===== config.mk =====
export PLATFORM = ihp-sg13g2
export DESIGN_NAME = brick_grid_store_flat
export DESIGN_NICKNAME = d
export VERILOG_FILES = /design/src/rtl/brick_grid_store_pkg.sv /design/src/rtl/brick_grid_store_if.sv /design/src/rtl/brick_dpram.sv /design/src/rtl/brick_grid_store.sv /design/src/flat_wrapper.sv
export SDC_FILE = /design/constraint.sdc
export NUM_CORES = 1
export LEC_CHECK = 0
export ABC_AREA = 1
export ABC_CLOCK_PERIOD_IN_PS = 4300
export BUFFER_PORTS_ARGS = -buffer_cell sg13g2_buf_2
export CAP_MARGIN = 25
export CORE_MARGIN = 20
export CORE_UTILIZATION = 24
export DETAILED_ROUTE_END_ITERATION = 8
export GPL_TIMING_DRIVEN = 0
export SYNTH_ARGS = -nofsm -noshare
export SYNTH_HDL_FRONTEND = slang
export SYNTH_HIERARCHICAL = 1
export SYNTH_SLANG_ARGS = --single-unit

===== constraint.sdc =====
create_clock -name clk -period 4.3 [get_ports clk]
set_clock_uncertainty 0.2 [all_clocks]
set_input_delay 0.215 -clock clk [delete_from_list [all_inputs] [get_ports clk]]
set_output_delay 0.215 -clock clk [all_outputs]
set_load 0.02 [all_outputs]

===== src/rtl/brick_grid_store_pkg.sv =====
// brick_grid_store_pkg: grid defaults, FSM state encoding and cell address helper.
// Latency: n/a (types and constants only).
// Backpressure: n/a.
package brick_grid_store_pkg;

  localparam int DEF_COLS    = 8;
  localparam int DEF_ROWS    = 4;
  localparam int DEF_BRICK_W = 40;
  localparam int DEF_BRICK_H = 20;
  localparam int PIX_W       = 10;

  typedef enum logic [2:0] {
    ST_CLEAR  = 3'd0,
    ST_FILL   = 3'd1,
    ST_IDLE   = 3'd2,
    ST_HIT_RD = 3'd3,
    ST_HIT_WR = 3'd4
  } state_t;

  // Row-major cell index: row*COLS + col.
  function automatic int cell_addr(input int row, input int col, input int cols);
    return row * cols + col;
  endfunction

endpackage


===== src/rtl/brick_grid_store_if.sv =====
// brick_grid_store_if: init/hit/lookup request and status bundle for brick_grid_store.
// Latency: n/a (wires only). Backpressure: hit side uses hit_valid/hit_ready.
// Modports: master = collision/draw side driving requests, slave = the store. Optional score with BRICK_SCORE_EN.
interface brick_grid_store_if #(
  parameter int COLS = 8,
  parameter int ROWS = 4,
  parameter int HP_W = 2
);
  import brick_grid_store_pkg::*;

  localparam int CW = (COLS > 1) ? $clog2(COLS) : 1;
  localparam int RW = (ROWS > 1) ? $clog2(ROWS) : 1;
  localparam int LW = $clog2(COLS * ROWS + 1);

  logic            init_req;
  logic [HP_W-1:0] init_hp;
  logic            init_busy;
  logic            hit_valid;
  logic [CW-1:0]   hit_col;
  logic [RW-1:0]   hit_row;
  logic            hit_ready;
  logic            destroyed;
  logic [CW-1:0]   rd_col;
  logic [RW-1:0]   rd_row;
  logic [HP_W-1:0] health;
  logic [PIX_W-1:0] x;
  logic [PIX_W-1:0] y;
  logic [LW-1:0]   bricks_left;
  logic            level_clear;
`ifdef BRICK_SCORE_EN
  logic [15:0]     score;
`endif

  modport master (
    output init_req, init_hp, hit_valid, hit_col, hit_row, rd_col, rd_row,
    input  init_busy, hit_ready, destroyed, health, x, y, bricks_left, level_clear
`ifdef BRICK_SCORE_EN
    , input score
`endif
  );

  modport slave (
    input  init_req, init_hp, hit_valid, hit_col, hit_row, rd_col, rd_row,
    output init_busy, hit_ready, destroyed, health, x, y, bricks_left, level_clear
`ifdef BRICK_SCORE_EN
    , output score
`endif
  );

endinterface


===== src/rtl/brick_dpram.sv =====
// brick_dpram: dual-port RAM, port A read/write (sweep and hit RMW), port B read-only (lookup).
// Latency: 1 cycle on both read ports. Backpressure: none, accepts an access every cycle.
// Port B returns port A's write data when both address the same word in the same cycle.
module brick_dpram #(
  parameter int W     = 2,
  parameter int DEPTH = 32,
  parameter int AW    = 5
) (
  input  logic          clk,
  input  logic [AW-1:0] a_addr,
  input  logic          a_we,
  input  logic [W-1:0]  a_wdat,
  output logic [W-1:0]  a_q,
  input  logic [AW-1:0] b_addr,
  output logic [W-1:0]  b_q
);
  logic [W-1:0] mem [DEPTH];

  always_ff @(posedge clk) begin
    if (a_we) mem[a_addr] <= a_wdat;
    a_q <= mem[a_addr];
    b_q <= (a_we && (a_addr == b_addr)) ? a_wdat : mem[b_addr];
  end

endmodule


===== src/rtl/brick_grid_store.sv =====
// brick_grid_store: COLS x ROWS brick health store with clear/fill sweep, hit RMW, lookup port and live count.
// Latency: lookup 1 cycle; hit 3 cycles (IDLE->HIT_RD->HIT_WR); sweeps N cycles. Backpressure: hit_ready only in IDLE.
// Ports: clk, resetn (sync, active-low), bus (brick_grid_store_if.slave). BRICK_SCORE_EN adds bus.score.
module brick_grid_store
  import brick_grid_store_pkg::*;
#(
  parameter int COLS    = DEF_COLS,
  parameter int ROWS    = DEF_ROWS,
  parameter int HP_W    = 2,
  parameter int BRICK_W = DEF_BRICK_W,
  parameter int BRICK_H = DEF_BRICK_H,
  parameter int X0      = 0,
  parameter int Y0      = 0
) (
  input logic               clk,
  input logic               resetn,
  brick_grid_store_if.slave bus
);
  localparam int N  = COLS * ROWS;
  localparam int AW = (N > 1) ? $clog2(N) : 1;
  localparam int LW = $clog2(N + 1);

  state_t           state, state_nxt;
  logic [AW-1:0]    cnt;
  logic             sweep_end;
  logic [HP_W-1:0]  fill_hp, pend_hp;
  logic             pend, req_now;
  logic             fill_start, fill_end, hit_acc, dec, kill;
  logic [AW-1:0]    h_addr;
  logic             h_ok;
  logic [AW-1:0]    a_addr, b_addr;
  logic             a_we;
  logic [HP_W-1:0]  a_wdat, a_q, b_q;
  logic             hit_in_range, rd_in_range, rd_ok_q;
  logic [LW-1:0]    left;
  logic [PIX_W-1:0] x_q, y_q;

  assign hit_in_range = (int'(bus.hit_col) < COLS) && (int'(bus.hit_row) < ROWS);
  assign rd_in_range  = (int'(bus.rd_col) < COLS) && (int'(bus.rd_row) < ROWS);
  // Out-of-range coordinates are steered to cell 0 so the RAM is never indexed past N-1.
  assign b_addr    = rd_in_range ? AW'(cell_addr(int'(bus.rd_row), int'(bus.rd_col), COLS)) : '0;
  assign sweep_end = (cnt == AW'(N - 1));
  // A request seen outside IDLE is honoured when the FSM would next return to IDLE.
  assign req_now   = pend | bus.init_req;

  always_comb begin
    state_nxt  = state;
    a_addr     = h_addr;
    a_we       = 1'b0;
    a_wdat     = '0;
    fill_start = 1'b0;
    fill_end   = 1'b0;
    hit_acc    = 1'b0;
    dec        = 1'b0;
    kill       = 1'b0;
    case (state)
      ST_CLEAR: begin
        a_addr = cnt;
        a_we   = 1'b1;
        if (sweep_end) begin
          state_nxt  = req_now ? ST_FILL : ST_IDLE;
          fill_start = req_now;
        end
      end
      ST_FILL: begin
        a_addr = cnt;
        a_we   = 1'b1;
        a_wdat = fill_hp;
        if (sweep_end) begin
          fill_end   = 1'b1;
          state_nxt  = req_now ? ST_FILL : ST_IDLE;
          fill_start = req_now;
        end
      end
      ST_IDLE: begin
        if (bus.init_req) begin
          state_nxt  = ST_FILL;
          fill_start = 1'b1;
        end else if (bus.hit_valid) begin
          state_nxt = ST_HIT_RD;
          hit_acc   = 1'b1;
        end
      end
      ST_HIT_RD: state_nxt = ST_HIT_WR;
      ST_HIT_WR: begin
        // a_q holds the health read during HIT_RD; empty cells are left untouched.
        if (h_ok && (a_q != '0)) begin
          a_we   = 1'b1;
          a_wdat = a_q - 1'b1;
          dec    = 1'b1;
          kill   = (a_q == HP_W'(1));
        end
        state_nxt  = req_now ? ST_FILL : ST_IDLE;
        fill_start = req_now;
      end
      default: state_nxt = ST_CLEAR;
    endcase
  end

  always_ff @(posedge clk) begin
    if (!resetn) state <= ST_CLEAR;
    else         state <= state_nxt;
  end

  always_ff @(posedge clk) begin
    if (!resetn) begin
      cnt     <= '0;
      pend    <= 1'b0;
      pend_hp <= '0;
      fill_hp <= '0;
      h_addr  <= '0;
      h_ok    <= 1'b0;
      left    <= '0;
      rd_ok_q <= 1'b0;
      x_q     <= '0;
      y_q     <= '0;
    end else begin
      if ((state == ST_CLEAR) || (state == ST_FILL))
        cnt <= sweep_end ? '0 : cnt + 1'b1;
      if (fill_start) begin
        pend    <= 1'b0;
        fill_hp <= bus.init_req ? bus.init_hp : pend_hp;
      end else if (bus.init_req && (state != ST_IDLE)) begin
        pend    <= 1'b1;
        pend_hp <= bus.init_hp;
      end
      if (hit_acc) begin
        h_ok   <= hit_in_range;
        h_addr <= hit_in_range ? AW'(cell_addr(int'(bus.hit_row), int'(bus.hit_col), COLS)) : '0;
      end
      if (fill_end)
        left <= (fill_hp == '0) ? '0 : LW'(N);
      else if (kill && (left != '0))
        left <= left - 1'b1;
      rd_ok_q <= rd_in_range;
      x_q     <= PIX_W'(X0 + int'(bus.rd_col) * BRICK_W);
      y_q     <= PIX_W'(Y0 + int'(bus.rd_row) * BRICK_H);
    end
  end

  // Writes are suppressed while reset is asserted so an aborted hit never lands.
  brick_dpram #(.W(HP_W), .DEPTH(N), .AW(AW)) u_ram (
    .clk    (clk),
    .a_addr (a_addr),
    .a_we   (a_we & resetn),
    .a_wdat (a_wdat),
    .a_q    (a_q),
    .b_addr (b_addr),
    .b_q    (b_q)
  );

`ifdef BRICK_SCORE_EN
  logic [15:0] score_q;
  always_ff @(posedge clk) begin
    if (!resetn)         score_q <= '0;
    else if (fill_start) score_q <= '0;
    else if (dec)        score_q <= score_q + (kill ? 16'd5 : 16'd1);
  end
  assign bus.score = score_q;
`endif

  // init_busy is masked by resetn so every output reads 0 while reset is held.
  assign bus.init_busy   = resetn & ((state == ST_CLEAR) || (state == ST_FILL));
  assign bus.hit_ready   = (state == ST_IDLE) & ~bus.init_req;
  assign bus.destroyed   = kill;
  assign bus.bricks_left = left;
  assign bus.level_clear = (state == ST_IDLE) && (left == '0);
  assign bus.health      = rd_ok_q ? b_q : '0;
  assign bus.x           = x_q;
  assign bus.y           = y_q;

endmodule


===== src/flat_wrapper.sv =====
// flat-port wrapper written by rule: the top's interface ports become plain ports
module brick_grid_store_flat import brick_grid_store_pkg::*;
#(
  parameter int COLS    = DEF_COLS,
  parameter int ROWS    = DEF_ROWS,
  parameter int HP_W    = 2,
  parameter int BRICK_W = DEF_BRICK_W,
  parameter int BRICK_H = DEF_BRICK_H,
  parameter int X0      = 0,
  parameter int Y0      = 0
)
  (clk, resetn, bus_init_req, bus_init_hp, bus_hit_valid, bus_hit_col, bus_hit_row, bus_rd_col, bus_rd_row, bus_init_busy, bus_hit_ready, bus_destroyed, bus_health, bus_x, bus_y, bus_bricks_left, bus_level_clear);
  brick_grid_store_if #(.COLS(COLS), .ROWS(ROWS), .HP_W(HP_W)) bus_i ();
  input logic clk;
  input logic resetn;
  input wire logic [$bits(bus_i.init_req)-1:0] bus_init_req;
  input wire logic [$bits(bus_i.init_hp)-1:0] bus_init_hp;
  input wire logic [$bits(bus_i.hit_valid)-1:0] bus_hit_valid;
  input wire logic [$bits(bus_i.hit_col)-1:0] bus_hit_col;
  input wire logic [$bits(bus_i.hit_row)-1:0] bus_hit_row;
  input wire logic [$bits(bus_i.rd_col)-1:0] bus_rd_col;
  input wire logic [$bits(bus_i.rd_row)-1:0] bus_rd_row;
  output wire logic [$bits(bus_i.init_busy)-1:0] bus_init_busy;
  output wire logic [$bits(bus_i.hit_ready)-1:0] bus_hit_ready;
  output wire logic [$bits(bus_i.destroyed)-1:0] bus_destroyed;
  output wire logic [$bits(bus_i.health)-1:0] bus_health;
  output wire logic [$bits(bus_i.x)-1:0] bus_x;
  output wire logic [$bits(bus_i.y)-1:0] bus_y;
  output wire logic [$bits(bus_i.bricks_left)-1:0] bus_bricks_left;
  output wire logic [$bits(bus_i.level_clear)-1:0] bus_level_clear;
  assign bus_i.init_req = bus_init_req;
  assign bus_i.init_hp = bus_init_hp;
  assign bus_i.hit_valid = bus_hit_valid;
  assign bus_i.hit_col = bus_hit_col;
  assign bus_i.hit_row = bus_hit_row;
  assign bus_i.rd_col = bus_rd_col;
  assign bus_i.rd_row = bus_rd_row;
  assign bus_init_busy = bus_i.init_busy;
  assign bus_hit_ready = bus_i.hit_ready;
  assign bus_destroyed = bus_i.destroyed;
  assign bus_health = bus_i.health;
  assign bus_x = bus_i.x;
  assign bus_y = bus_i.y;
  assign bus_bricks_left = bus_i.bricks_left;
  assign bus_level_clear = bus_i.level_clear;
  brick_grid_store #(.COLS(COLS), .ROWS(ROWS), .HP_W(HP_W), .BRICK_W(BRICK_W), .BRICK_H(BRICK_H), .X0(X0), .Y0(Y0)) u_core (.clk(clk), .resetn(resetn), .bus(bus_i));
endmodule

==> tab_implementation.tex, run 1 <==
\begin{tabular}{lr}
\hline
Metric & Value \\
\hline
\multicolumn{2}{l}{\textbf{Outcome}} \\
\quad Result of the run & finished with violations \\
\quad Failing checks & max-fanout violations \\
\multicolumn{2}{l}{\textbf{Floorplanning}} \\
\quad Die outline height & between 200 and 300 microns \\
\quad Initial Utilization & 0.248 \\
\quad Die ar. & roughly 63000 sq um \\
\quad Floorplan core area & $\sim$43000 sq um \\
\quad Row count & 54 \\
\quad Tap cells & 0 \\
\quad X dimension of the die & $\sim$250 microns \\
\quad Number of I/O pins & between 40 and 50 \\
\multicolumn{2}{l}{\textbf{Clocking}} \\
\quad Clock Pin Slew Worst Setup and Hold Paths & $\sim$0.030 ns \\
\quad H-tree lvl count & 4 \\
\quad Clk Latency, worst-skew pair & 0.30 ns \\
\quad Setup Fix Bufs, Post-CTS & 0 \\
\quad Maximum buffer depth of the clock tree & 2 \\
\quad Clock sink total & between 100 and 150 \\
\quad Number of CTS-inserted buffers & 17 \\
\quad Resized cells post-CTS & 0 \\
\quad Cell at the root of the clock tree & buf\_8 \\
\quad TritonCTS clock tree & done \\
\multicolumn{2}{l}{\textbf{Worst setup path}} \\
\quad Worst path cell trace & dlygate4sd3\_1, buf\_2, buf\_1, buf\_1, inv\_1, buf\_1, buf\_1, a21oi\_1, inv\_2, nor3\_2, nand2\_1, o21ai\_1 \\
\quad CP Capture Point & u\_core/u\_ram/mem[2][1] \\
\quad Number of cells on the worst reg-to-reg path & 16 \\
\quad Startpoint type of the worst setup path & input port \\
\quad Most frequent cell on the critical path & buf\_1 \\
\quad Worst flop-to-flop path endpoint & u\_core/u\_ram/a\_q[0] \\
\quad Critical path peak fanout & 8 \\
\quad Source of the worst register-to-register timing path & u\_core/state[2] \\
\quad Required time worst endpoint & 4.26 ns \\
\quad CP peak stage delay & approximately 0.38 ns \\
\quad Critical-path top delay cell & nor3\_2 \\
\quad Crit Path Class & in -> reg \\
\quad Arrival time at the worst endpoint & 2.32 ns \\
\quad Source of the critical timing path & resetn \\
\quad Kind of end point of the critical path & flop \\
\quad R2R setup slack & around 2.1 ns \\
\multicolumn{2}{l}{\textbf{Final layout}} \\
\quad Fillers & between 2000 and 3000 \\
\quad Fraction of final layout cells sized beyond drive strength 1 & 0.116 \\
\quad Diodes inserted & 0 \\
\quad Final layout net count & 970 \\
\quad Multi-input gate area in the final layout & about 4500 sq um \\
\quad Footprint of the flip-flops and latches & 5140 sq um \\
\quad Post-layout util & 0.303 \\
\quad Area Overhead vs Synth & 22.3\% \\
\multicolumn{2}{l}{\textbf{Detailed routing}} \\
\quad Metal2 WL & $\sim$12000 microns \\
\quad Wire length on Metal4 & 1300 microns \\
\quad Number of nets still failing antenna checks after routing & 0 \\
\quad First drt pass iteration count & 5 \\
\quad Number of violations reported at the end of detailed-routing iteration 0 & 322 \\
\quad Average wire per cell in the routed design & between 20 and 25 microns \\
\quad Post-route DRC & 0 \\
\quad Via count & 5410 \\
\quad Metal3 routed WL & between 10000 and 15000 microns \\
\quad Number of vias per cell after detailed routing & $\sim$5.6 \\
\quad Total detailed-routing wirelength & between 20000 and 25000 microns \\
\multicolumn{2}{l}{\textbf{Logic synthesis}} \\
\quad Proportion of netlist area held by the largest area contributor & 0.485 \\
\quad Seq cells post-synth & roughly 110 \\
\quad Netlist cell types & 29 \\
\quad Ranking of synthesized cells by area & dfrbpq\_1, nand2\_1, o21ai\_1 \\
\quad Sequential element share of the synthesized area & 0.485 \\
\quad Cell accounting for the most synthesized area & dfrbpq\_1 \\
\quad Synthesized area per cell & 14.2 sq um \\
\quad Synth warn & 5 \\
\quad Post-synthesis instance area & roughly 11000 sq um \\
\quad Gate count of the mapped netlist & approximately 750 \\
\multicolumn{2}{l}{\textbf{Job}} \\
\quad Maximum Capacitance Violations & 0 \\
\multicolumn{2}{l}{\textbf{Placed design}} \\
\quad Final weighted congestion in routability-driven placement & between 0.5 and 0.6 \\
\quad DP Wirelength & approximately 18000 microns \\
\quad Port bufs & 37 \\
\quad Post-Place Setup Slack & a little over 2 ns \\
\multicolumn{2}{l}{\textbf{Power and ir drop}} \\
\quad Switching part of the total power & 0.162 \\
\quad Combinational share of power & 0.057 \\
\quad Pwr Total & between 2000 and 2500 uW \\
\quad Standby leakage power & 1.92 uW \\
\quad Sequential share of power & 0.575 \\
\quad VDD IR max & roughly 3300 uV \\
\quad Net Switching & roughly 380 uW \\
\quad Power Internal & a little under 2000 uW \\
\quad Clock network power share & 0.367 \\
\quad Power density cells & around 180 nW/um\^{}2 \\
\multicolumn{2}{l}{\textbf{GRT}} \\
\quad Global route overflow & 0 \\
\quad Vias in the first global route & between 5000 and 6000 \\
\quad Initial antenna violation count & 0 \\
\quad Pin count of the biggest net entering global routing & 17 \\
\quad First-pass GRT wire length & between 30000 and 40000 microns \\
\quad Overall global routing resource usage & 0.0500 \\
\multicolumn{2}{l}{\textbf{Worst hold path}} \\
\quad Hold Path Class & in -> reg \\
\multicolumn{2}{l}{\textbf{STA}} \\
\quad Period utilisation layout & 0.549 \\
\quad Fmax achieved & approximately 420 MHz \\
\quad Number of max-slew violations in the final report & 0 \\
\quad Worst hold slack & 0.0794 ns \\
\quad Number of hold violations in the final report & 0 \\
\quad Setup repair after global routing missed its margin & no \\
\quad Normalized max-slew margin & 0.802 \\
\quad Total Neg Setup Slack & 0 ns \\
\quad Transition time at the pin with the least slew margin & 0.496 ns \\
\quad Max-fanout violation count & 1 \\
\quad Final setup violation count & 0 \\
\quad Setup slack after layout & between 1.5 and 2 ns \\
\quad Tmin final & around 2.4 ns \\
\hline
\end{tabular}
## state kept, by name, indices dropped and copies added (netlist names), 3 cells and up, named ones only
register                flops
u_core/u_ram/mem           64
u_core/bus.bricks_left      6
u_core/bus.x                6
u_core/cnt                  5
u_core/h_addr               5
u_core/state                3
## layer usage
| layer | vias to the layer above | part of all wire | GRT usage |
|---|---|---|---|
| Metal5 | - | 0.0023 | 0 |
| Metal4 | 4 | 0.057 | 0.00133 |
| Metal3 | 198 | 0.44 | 0.0803 |
| Metal2 | 2383 | 0.50 | 0.123 |
| Metal1 | 2825 | - | - |
## layout make-up
class / instances / area share
multi-input cells: 528 / 0.348
flip-flops and latches: 105 / 0.396
plain buffers: 43 / 0.0406
repair buffers: 78 / 0.0593
tie cells: 115 / 0.0643
inverters: 66 / 0.0303
clock inverters: 7 / 0.00294
clock buffers: 17 / 0.0578
## power groups by stage
stage | Clock (uW) | Combinational (uW) | Sequential [uW]
6_report | 852 | 133 | 1330
3_3_place_gp | 0 | 116 | 1350
4_1_cts | 868 | 130 | 1330
3_5_place_dp | 0 | 122 | 1350
2_1_floorplan | 0 | 81.0 | 1350
5_1_grt | 902 | 147 | 1330
## worst min-delay path by stage
stage	start	to	slack, ns	depth (start not counted)
finish	bus_init_req	u_core/state[1]	0.08	4
global route	bus_init_req	u_core/state[1]	0.1	4
CTS	bus_init_req	u_core/state[1]	0.05	4
detailed placement	u_core/pend_hp[0]	u_core/pend_hp[0]	0.08	2
global placement	u_core/state[2]	u_core/state[2]	0.08	1
floorplan	resetn	u_core/rd_ok_q	0.05	0
## cells by family (layout without fill, tap and decap cells)
logic type             Yosys count  after routing  share of synthesized area
AND/OR/NAND/NOR                381            381                      0.294
AO/OA/AOI/OAI                  147            147                      0.132
buffers and inverters          109            211                     0.0868
flip-flops                     105            105                      0.485
other                            3            115                    0.00205
## synthesized netlist by cell type
cell type and count:
nor2_2 6, inv_4 1, buf_1 22, a22oi_1 32, inv_1 55, nand3_1 45
nand2_2 3, tiehi 2, nand3b_1 6, nand2_1 228, buf_4 3, nor3_1 8
a21oi_1 32, a221oi_1 1, and2_1 2, nor4_1 1, nand2b_1 22, buf_2 7
nor2b_1 4, nand4_1 1, tielo 1, buf_8 11, o21ai_1 82, nor3_2 14
inv_2 9, nor2b_2 2, inv_8 1, dfrbpq_1 105, nor2_1 39
## through the flow
step | cells | instance area, sq um
2_1_floorplan | 857 | 11400
3_3_place_gp | 894 | 11800
3_5_place_dp | 920 | 11900
4_1_cts | 959 | 13000
5_1_grt | 959 | 13000
6_report | 959 | 13000
## layout by cell type, fill, tap and decap left out, types with 2 or more instances in the layout
| cell | instances |
|---|---|
| nor2_1 | 39 |
| inv_1 | 62 |
| nand2_1 | 228 |
| nand3b_1 | 6 |
| buf_8 | 12 |
| inv_2 | 9 |
| tielo | 10 |
| nand2_2 | 3 |
| tiehi | 105 |
| nand3_1 | 45 |
| o21ai_1 | 82 |
| nor3_2 | 14 |
| dlygate4sd3_1 | 15 |
| a21oi_1 | 32 |
| nand2b_1 | 22 |
| buf_1 | 48 |
| nor2b_2 | 2 |
| nor2b_1 | 4 |
| nor2_2 | 6 |
| a22oi_1 | 32 |
| dfrbpq_1 | 105 |
| and2_1 | 2 |
| buf_16 | 16 |
| buf_4 | 3 |
| nor3_1 | 8 |
| buf_2 | 44 |
## repair_timing
item / in CTS / in global routing
hold buffers: 15 / 0
setup endpoints to repair: 0 / 0
hold endpoints to repair: 22 / 0
## worst max-delay path, delay by kind of cell
kind                   cells  cell delay (ns)
buffers and inverters      8             1.19
and+or+nand+nor            2             0.65
AOI/OAI and AO/OA          2             0.26
No activity file was read; power rests on OpenSTA's default activity.
==> run 2: changes to the inputs <==
- ABC_AREA: 1 -> 0
- ABC_CLOCK_PERIOD_IN_PS: 4300 -> 2400
- clock period: 4.3 -> 2.4 ns (I/O delays scaled with it)
==> run 2 against run 1 <==
Net effect:
- the flow still finishes with violations (max-fanout violations)
- utilization is 0.21 points lower
- area after synthesis is 0.99% higher
- non-clock buffer count is 8 higher
- via count is 24% lower
- global-route usage is 0.72 points lower
- sequential share of layout area is 0.63 points lower
- largest power group unchanged
- die area is 0.83% higher
- synthesized cell count is 33% lower
- critical endpoint is now u_core/u_ram/a_q[0]
- total power is 81% higher
==> tab_implementation.tex, run 2 <==
\begin{tabular}{lr}
\hline
Metric & Value \\
\hline
\multicolumn{2}{l}{\textbf{Placed design}} \\
\quad DP Wirelength & roughly 15000 microns \\
\quad Final weighted congestion in routability-driven placement & approximately 0.46 \\
\quad Port bufs & 37 \\
\quad Post-Place Setup Slack & -0.638 ns \\
\multicolumn{2}{l}{\textbf{Final layout}} \\
\quad Fraction of final layout cells sized beyond drive strength 1 & 0.161 \\
\quad Area Overhead vs Synth & 23.1\% \\
\quad Fillers & $\sim$2900 \\
\quad Final layout net count & between 700 and 800 \\
\quad Highest-count cells in the layout ignoring fill and taps & dfrbpq\_1, tiehi, mux2\_1 \\
\quad Diodes inserted & 0 \\
\quad Number of flip-flops in the largest register & 64 \\
\quad Register containing the most flip-flops in the final layout & u\_core/u\_ram/mem \\
\multicolumn{2}{l}{\textbf{Outcome}} \\
\quad Failing checks & max-fanout violations \\
\quad Result of the run & finished with violations \\
\multicolumn{2}{l}{\textbf{Power and ir drop}} \\
\quad Standby leakage power & 1.99 uW \\
\quad Power density cells & roughly 320 nW/um\^{}2 \\
\quad VDD IR max & about 6200 uV \\
\quad Pwr Total & between 4000 and 5000 uW \\
\multicolumn{2}{l}{\textbf{Logic synthesis}} \\
\quad Ranking of synthesized cells by area & dfrbpq\_1, mux2\_1, mux4\_1 \\
\quad Gate count of the mapped netlist & about 500 \\
\quad Synth top cells by count & dfrbpq\_1, mux2\_1, nor2\_1 \\
\quad Sequential element share of the synthesized area & 0.480 \\
\quad Synth warn & 5 \\
\quad Largest family of logic cells by synthesized area & multiplexers \\
\quad Cell accounting for the most synthesized area & dfrbpq\_1 \\
\quad Mux share of post-synthesis cell area & 0.260 \\
\quad Fraction of the mapped netlist area in compound gates & 0.0398 \\
\quad Most common cell in the netlist & dfrbpq\_1 \\
\quad Simple-gate area share of the yosys netlist & 0.141 \\
\quad Post-synthesis xor/xnor area fraction & 0.00949 \\
\quad Commonest register cell after synthesis & dfrbpq\_1 \\
\quad Synthesized area per cell & about 21 sq um \\
\quad Post-synthesis instance area & between 10000 and 15000 sq um \\
\quad Netlist cell types & a little over 40 \\
\quad Proportion of netlist area held by the largest area contributor & 0.480 \\
\quad Seq cells post-synth & about 110 \\
\multicolumn{2}{l}{\textbf{Worst hold path}} \\
\quad Hold Path Class & in -> reg \\
\multicolumn{2}{l}{\textbf{STA}} \\
\quad Max-fanout violation count & 1 \\
\quad Normalized max-slew margin & 0.871 \\
\quad Final setup violation count & 0 \\
\quad Worst hold slack & a little under 0.1 ns \\
\quad Setup slack after layout & about 0.14 ns \\
\quad Number of max-slew violations in the final report & 0 \\
\quad Period utilisation layout & 0.940 \\
\quad Tmin final & 2.26 ns \\
\quad Number of hold violations in the final report & 0 \\
\quad Setup repair after global routing missed its margin & no \\
\quad Fmax achieved & between 400 and 500 MHz \\
\quad Total Neg Setup Slack & 0 ns \\
\quad Transition time at the pin with the least slew margin & roughly 0.32 ns \\
\multicolumn{2}{l}{\textbf{Detailed routing}} \\
\quad Wire length on Metal4 & between 300 and 400 microns \\
\quad Metal2 WL & between 10000 and 15000 microns \\
\quad Average wire per cell in the routed design & roughly 27 microns \\
\quad Number of violations reported at the end of detailed-routing iteration 0 & 250 \\
\quad Total detailed-routing wirelength & 19700 microns \\
\quad Metal3 routed WL & $\sim$9000 microns \\
\quad Via count & between 4000 and 5000 \\
\quad First drt pass iteration count & 4 \\
\quad Number of vias per cell after detailed routing & between 5 and 6 \\
\quad Number of nets still failing antenna checks after routing & 0 \\
\quad Post-route DRC & 0 \\
\multicolumn{2}{l}{\textbf{Clocking}} \\
\quad Clock sink total & roughly 110 \\
\quad Clock Pin Slew Worst Setup and Hold Paths & roughly 0.03 ns \\
\quad Cell at the root of the clock tree & buf\_8 \\
\quad Maximum buffer depth of the clock tree & 2 \\
\quad TritonCTS clock tree & done \\
\quad Clk Latency, worst-skew pair & between 0.3 and 0.4 ns \\
\quad Number of CTS-inserted buffers & 17 \\
\quad H-tree lvl count & 4 \\
\multicolumn{2}{l}{\textbf{Worst setup path}} \\
\quad Critical path peak fanout & 8 \\
\quad Startpoint type of the worst setup path & flop \\
\quad Critical-path top delay cell & mux4\_1 \\
\quad Crit Path Class & reg -> reg \\
\quad CP peak stage delay & 0.25 ns \\
\quad Most frequent cell on the critical path & buf\_8 \\
\quad Kind of end point of the critical path & flop \\
\quad Worst path cell trace & buf\_8, buf\_1, nor2\_2, buf\_2, buf\_4, nand2\_1, o21ai\_1, buf\_8, buf\_4, buf\_8, buf\_8, mux4\_1, a22oi\_1, nand4\_1 \\
\quad Arrival time at the worst endpoint & $\sim$2.2 ns \\
\quad Required time worst endpoint & about 2.3 ns \\
\multicolumn{2}{l}{\textbf{Floorplanning}} \\
\quad Floorplan core area & roughly 44000 sq um \\
\quad Die outline height & 251 microns \\
\quad Initial Utilization & 0.244 \\
\quad Number of I/O pins & 48 \\
\quad X dimension of the die & roughly 250 microns \\
\quad Die ar. & 63100 sq um \\
\quad Row count & 55 \\
\quad Tap cells & 0 \\
\multicolumn{2}{l}{\textbf{GRT}} \\
\quad First-pass GRT wire length & 30200 microns \\
\quad Overall global routing resource usage & 0.0428 \\
\quad Pin count of the biggest net entering global routing & 17 \\
\quad Global route overflow & 0 \\
\quad Vias in the first global route & between 4000 and 5000 \\
\quad Initial antenna violation count & 0 \\
\multicolumn{2}{l}{\textbf{Job}} \\
\quad Maximum Capacitance Violations & 0 \\
\hline
\end{tabular}
## run 2: what timing repair did
action,in CTS,in global routing
pin swaps,1,2
setup buffers,1,4
hold buffers,16,0
endpoints found under the setup margin,36,27
gates resized for setup,8,6
cloned,0,0
endpoints found under the hold margin,25,0
## run 2: cell type report
type                    instances  area (sq um)  share of cell area
inverters                      13          72.6             0.00551
clock inverters                 7          38.1             0.00289
tie cells                     115           835              0.0633
multi-input cells             335          4820               0.365
clock buffers                  17           749              0.0568
repair buffers                 83           871              0.0661
flip-flops and latches        105          5140               0.390
plain buffers                  46           657              0.0498
## run 2: logic make-up after synthesis
kind of cell	count (synthesis)
muxes	124
buffers and inverters	59
xor gates and xnor gates	7
AOI/OAI and AO/OA	43
and+or+nand+nor	161
other	3
DFF	105
## run 2: worst paths after layout
kind	from	end	slack, ns	depth (start not counted)
setup / recovery	u_core/state[2]	u_core/u_ram/a_q[0]	0.14	14
setup reg to reg	u_core/state[2]	u_core/u_ram/a_q[0]	0.14	14
hold reg to reg	u_core/h_addr[4]	u_core/h_addr[4]	0.11	2
hold / removal	resetn	u_core/rd_ok_q	0.1	2
## run 2: through the flow
| stage | instance area (sq um) | util | instances |
|---|---|---|---|
| after detailed placement | 12000 | 0.275 | 676 |
| after CTS | 13100 | 0.299 | 717 |
| final | 13200 | 0.301 | 721 |
| after global routing | 13200 | 0.301 | 721 |
| after global placement | 11900 | 0.271 | 651 |
| after floorplan | 11500 | - | 614 |
## run 2: layer usage
layer | vias up | part of all wire | GRT usage
Metal2 | 1854 | 0.53 | 0.105
Metal3 | 50 | 0.46 | 0.0695
Metal4 | 0 | 0.018 | 0
Metal1 | 2211 | - | -
Metal5 | - | 0 | 0
## run 2: worst max-delay path: cells and delay by family (launching register included)
family                 cells  cell delay (ns)
AOI/OAI and AO/OA          2             0.22
buffers and inverters      8             0.92
DFF                        1             0.19
muxes                      1             0.25
and+or+nand+nor            3             0.33
## run 2: power by group
group / internal [uW] / total [uW] / switching [uW]
Clock: 1010 / 1520 / 509
Combinational: 156 / 277 / 120
Sequential: 2390 / 2400 / 9.99
Total: 3550 / 4190 / 640
==> run 3: changes to the inputs <==
- PLACE_DENSITY: unset -> 0.49
==> run 3 against run 2 <==
Net effect:
- the run still ends with max-fanout violations unresolved
- cell area rose by 0.30%
- total power rose by 0.34%
- sequential power barely moved
- via count fell by 1.1%
- wire length rose by 8.5%
- die area did not move
- register-to-register slack improved by 0.06 ns
- critical path type is now in -> reg
==> tab_implementation.tex, run 3 (same netlist as run 2, synthesis figures left out) <==
\begin{tabular}{lr}
\hline
Metric & Value \\
\hline
\multicolumn{2}{l}{\textbf{Worst hold path}} \\
\quad Startpoint of the lowest-slack hold path & resetn \\
\quad Endpoint of the worst hold-timing path & u\_core/rd\_ok\_q \\
\quad Hold Path Class & in -> reg \\
\quad Hold Path Stages & 2 \\
\multicolumn{2}{l}{\textbf{Worst setup path}} \\
\quad Required time worst endpoint & about 2.4 ns \\
\quad Arrival time at the worst endpoint & 2.20 ns \\
\quad Number of cells on the worst reg-to-reg path & 14 \\
\quad Worst flop-to-flop path endpoint & u\_core/u\_ram/a\_q[1] \\
\quad Source of the worst register-to-register timing path & u\_core/state[2] \\
\quad Critical path peak fanout & 8 \\
\quad Startpoint type of the worst setup path & input port \\
\quad Crit Path Class & in -> reg \\
\quad Kind of end point of the critical path & flop \\
\quad R2R setup slack & 0.20 ns \\
\multicolumn{2}{l}{\textbf{GRT}} \\
\quad Initial antenna violation count & 0 \\
\quad Overall global routing resource usage & 0.0468 \\
\quad First-pass GRT wire length & approximately 33000 microns \\
\quad Global route overflow & 0 \\
\quad Pin count of the biggest net entering global routing & 17 \\
\quad Vias in the first global route & between 4000 and 5000 \\
\multicolumn{2}{l}{\textbf{Power and ir drop}} \\
\quad Power density cells & 318 nW/um\^{}2 \\
\quad Clock network power share & 0.363 \\
\quad Standby leakage power & 1.98 uW \\
\quad Sequential share of power & 0.570 \\
\quad Switching part of the total power & 0.155 \\
\quad Net Switching & between 600 and 700 uW \\
\quad VDD IR max & around 8500 uV \\
\quad Power Internal & approximately 3600 uW \\
\quad Combinational share of power & 0.068 \\
\multicolumn{2}{l}{\textbf{Job}} \\
\quad Maximum Capacitance Violations & 0 \\
\multicolumn{2}{l}{\textbf{STA}} \\
\quad Setup repair after global routing missed its margin & no \\
\quad Period utilisation layout & 0.921 \\
\quad Transition time at the pin with the least slew margin & approximately 0.35 ns \\
\quad Final setup violation count & 0 \\
\quad Total Neg Setup Slack & 0 ns \\
\quad Number of max-slew violations in the final report & 0 \\
\quad Number of hold violations in the final report & 0 \\
\quad Tmin final & roughly 2.2 ns \\
\quad Max-fanout violation count & 1 \\
\quad Normalized max-slew margin & 0.862 \\
\quad Fmax achieved & between 400 and 500 MHz \\
\multicolumn{2}{l}{\textbf{Clocking}} \\
\quad Clock Pin Slew Worst Setup and Hold Paths & roughly 0.03 ns \\
\quad Clk Latency, worst-skew pair & 0.31 ns \\
\quad TritonCTS clock tree & done \\
\quad H-tree lvl count & 4 \\
\quad Maximum buffer depth of the clock tree & 2 \\
\quad Clock sink total & 105 \\
\quad Number of CTS-inserted buffers & 17 \\
\quad Cell at the root of the clock tree & buf\_8 \\
\multicolumn{2}{l}{\textbf{Final layout}} \\
\quad Area Overhead vs Synth & 23.5\% \\
\quad Diodes inserted & 0 \\
\quad Multi-input gate area in the final layout & 4820 sq um \\
\quad Highest-count cells in the layout ignoring fill and taps & dfrbpq\_1, tiehi, mux2\_1 \\
\quad Post-layout util & 0.302 \\
\quad Fraction of final layout cells sized beyond drive strength 1 & 0.161 \\
\quad Number of flip-flops in the largest register & between 60 and 70 \\
\quad Final layout net count & about 730 \\
\quad Fillers & about 2900 \\
\quad Footprint of the flip-flops and latches & between 5000 and 6000 sq um \\
\quad Register containing the most flip-flops in the final layout & u\_core/u\_ram/mem \\
\multicolumn{2}{l}{\textbf{Detailed routing}} \\
\quad Via count & about 4000 \\
\quad First drt pass iteration count & 4 \\
\quad Total detailed-routing wirelength & 21400 microns \\
\quad Number of violations reported at the end of detailed-routing iteration 0 & 136 \\
\quad Average wire per cell in the routed design & 29.6 microns \\
\quad Post-route DRC & 0 \\
\quad Number of nets still failing antenna checks after routing & 0 \\
\quad Number of vias per cell after detailed routing & between 5 and 6 \\
\multicolumn{2}{l}{\textbf{Floorplanning}} \\
\quad X dimension of the die & about 250 microns \\
\quad Die outline height & $\sim$250 microns \\
\quad Row count & 55 \\
\quad Initial Utilization & 0.244 \\
\quad Floorplan core area & roughly 44000 sq um \\
\quad Tap cells & 0 \\
\quad Die ar. & roughly 63000 sq um \\
\quad Number of I/O pins & 48 \\
\multicolumn{2}{l}{\textbf{Placed design}} \\
\quad DP Wirelength & 16400 microns \\
\quad Port bufs & 37 \\
\quad Final weighted congestion in routability-driven placement & 0.458 \\
\multicolumn{2}{l}{\textbf{Outcome}} \\
\quad Failing checks & max-fanout violations \\
\quad Result of the run & finished with violations \\
\hline
\end{tabular}
==> run 3: worst max-delay path by stage <==
| stage | start | depth (start not counted) | to | slack, ns |
|---|---|---|---|---|
| 2_1_floorplan | u_core/state[2] | 10 | u_core/u_ram/a_q[1] | 0.73 |
| 3_3_place_gp | resetn | 9 | u_core/u_ram/mem[1][1] | 0.14 |
| 3_5_place_dp | u_core/state[2] | 14 | u_core/u_ram/a_q[0] | -0.76 |
| 4_1_cts | resetn | 12 | u_core/u_ram/mem[1][0] | 0.02 |
| 5_1_grt | u_core/state[2] | 14 | u_core/u_ram/a_q[0] | 0.01 |
| 6_report | resetn | 13 | u_core/u_ram/mem[0][1] | 0.19 |
==> run 3: metrics by stage <==
step                hold WS (ns)  cell area, sq um  worst slack, ns  cells  power (uW)
finish                    0.0850             13200            0.190    722        4200
global placement          0.0263             11900            0.143    651        2660
floorplan                -0.0478             11500            0.730    614        2610
global route              0.0436             13200           0.0107    722        4330
CTS                       0.0692             13200           0.0173    719        4240
detailed placement        0.0236             12000           -0.757    676        2680
==> run 3: timing repair <==
item / in CTS / in global routing
hold buffers: 17 / 0
setup buffers: 2 / 3
endpoints found under the setup margin: 41 / 18
endpoints found under the hold margin: 26 / 0
pin swaps: 3 / 1
gates resized for setup: 12 / 6
==> run 3: critical path, stage by stage <==
cell           delay (ns)
dlygate4sd3_1        0.34
buf_2                0.07
buf_1                0.08
buf_1                0.16
inv_2                0.13
buf_1                0.14
buf_1                0.17
nor2_1               0.21
nor2b_2              0.18
nand2b_1             0.07
buf_4                0.13
nor4_2               0.18
mux2_1               0.20
==> run 3: per-layer routing <==
layer / vias up / share of wire / GRT usage / wire length (microns)
Metal4: 0 / 0.0049 / 0.000139 / 105
Metal1: 2203 / - / - / -
Metal2: 1842 / 0.53 / 0.113 / 11300
Metal5: - / 0 / 0 / 0
Metal3: 23 / 0.47 / 0.0773 / 9950
==> run 3: cell type report <==
cell class                 instances  area share
buffer                            46      0.0497
clock inverter                     7     0.00288
clock buffer                      17      0.0567
inverter                          13     0.00549
sequential                       105       0.389
multi-input combinational        335       0.364
timing repair buffer              84      0.0689
tie                              115      0.0631
==> run 3: power groups by stage <==
stage | Combinational [uW] | Sequential, uW | Clock (uW)
after floorplan | 192 | 2420 | 0
after global placement | 248 | 2420 | 0
after detailed placement | 259 | 2420 | 0
after CTS | 278 | 2390 | 1570
after global routing | 303 | 2390 | 1630
final | 284 | 2390 | 1530
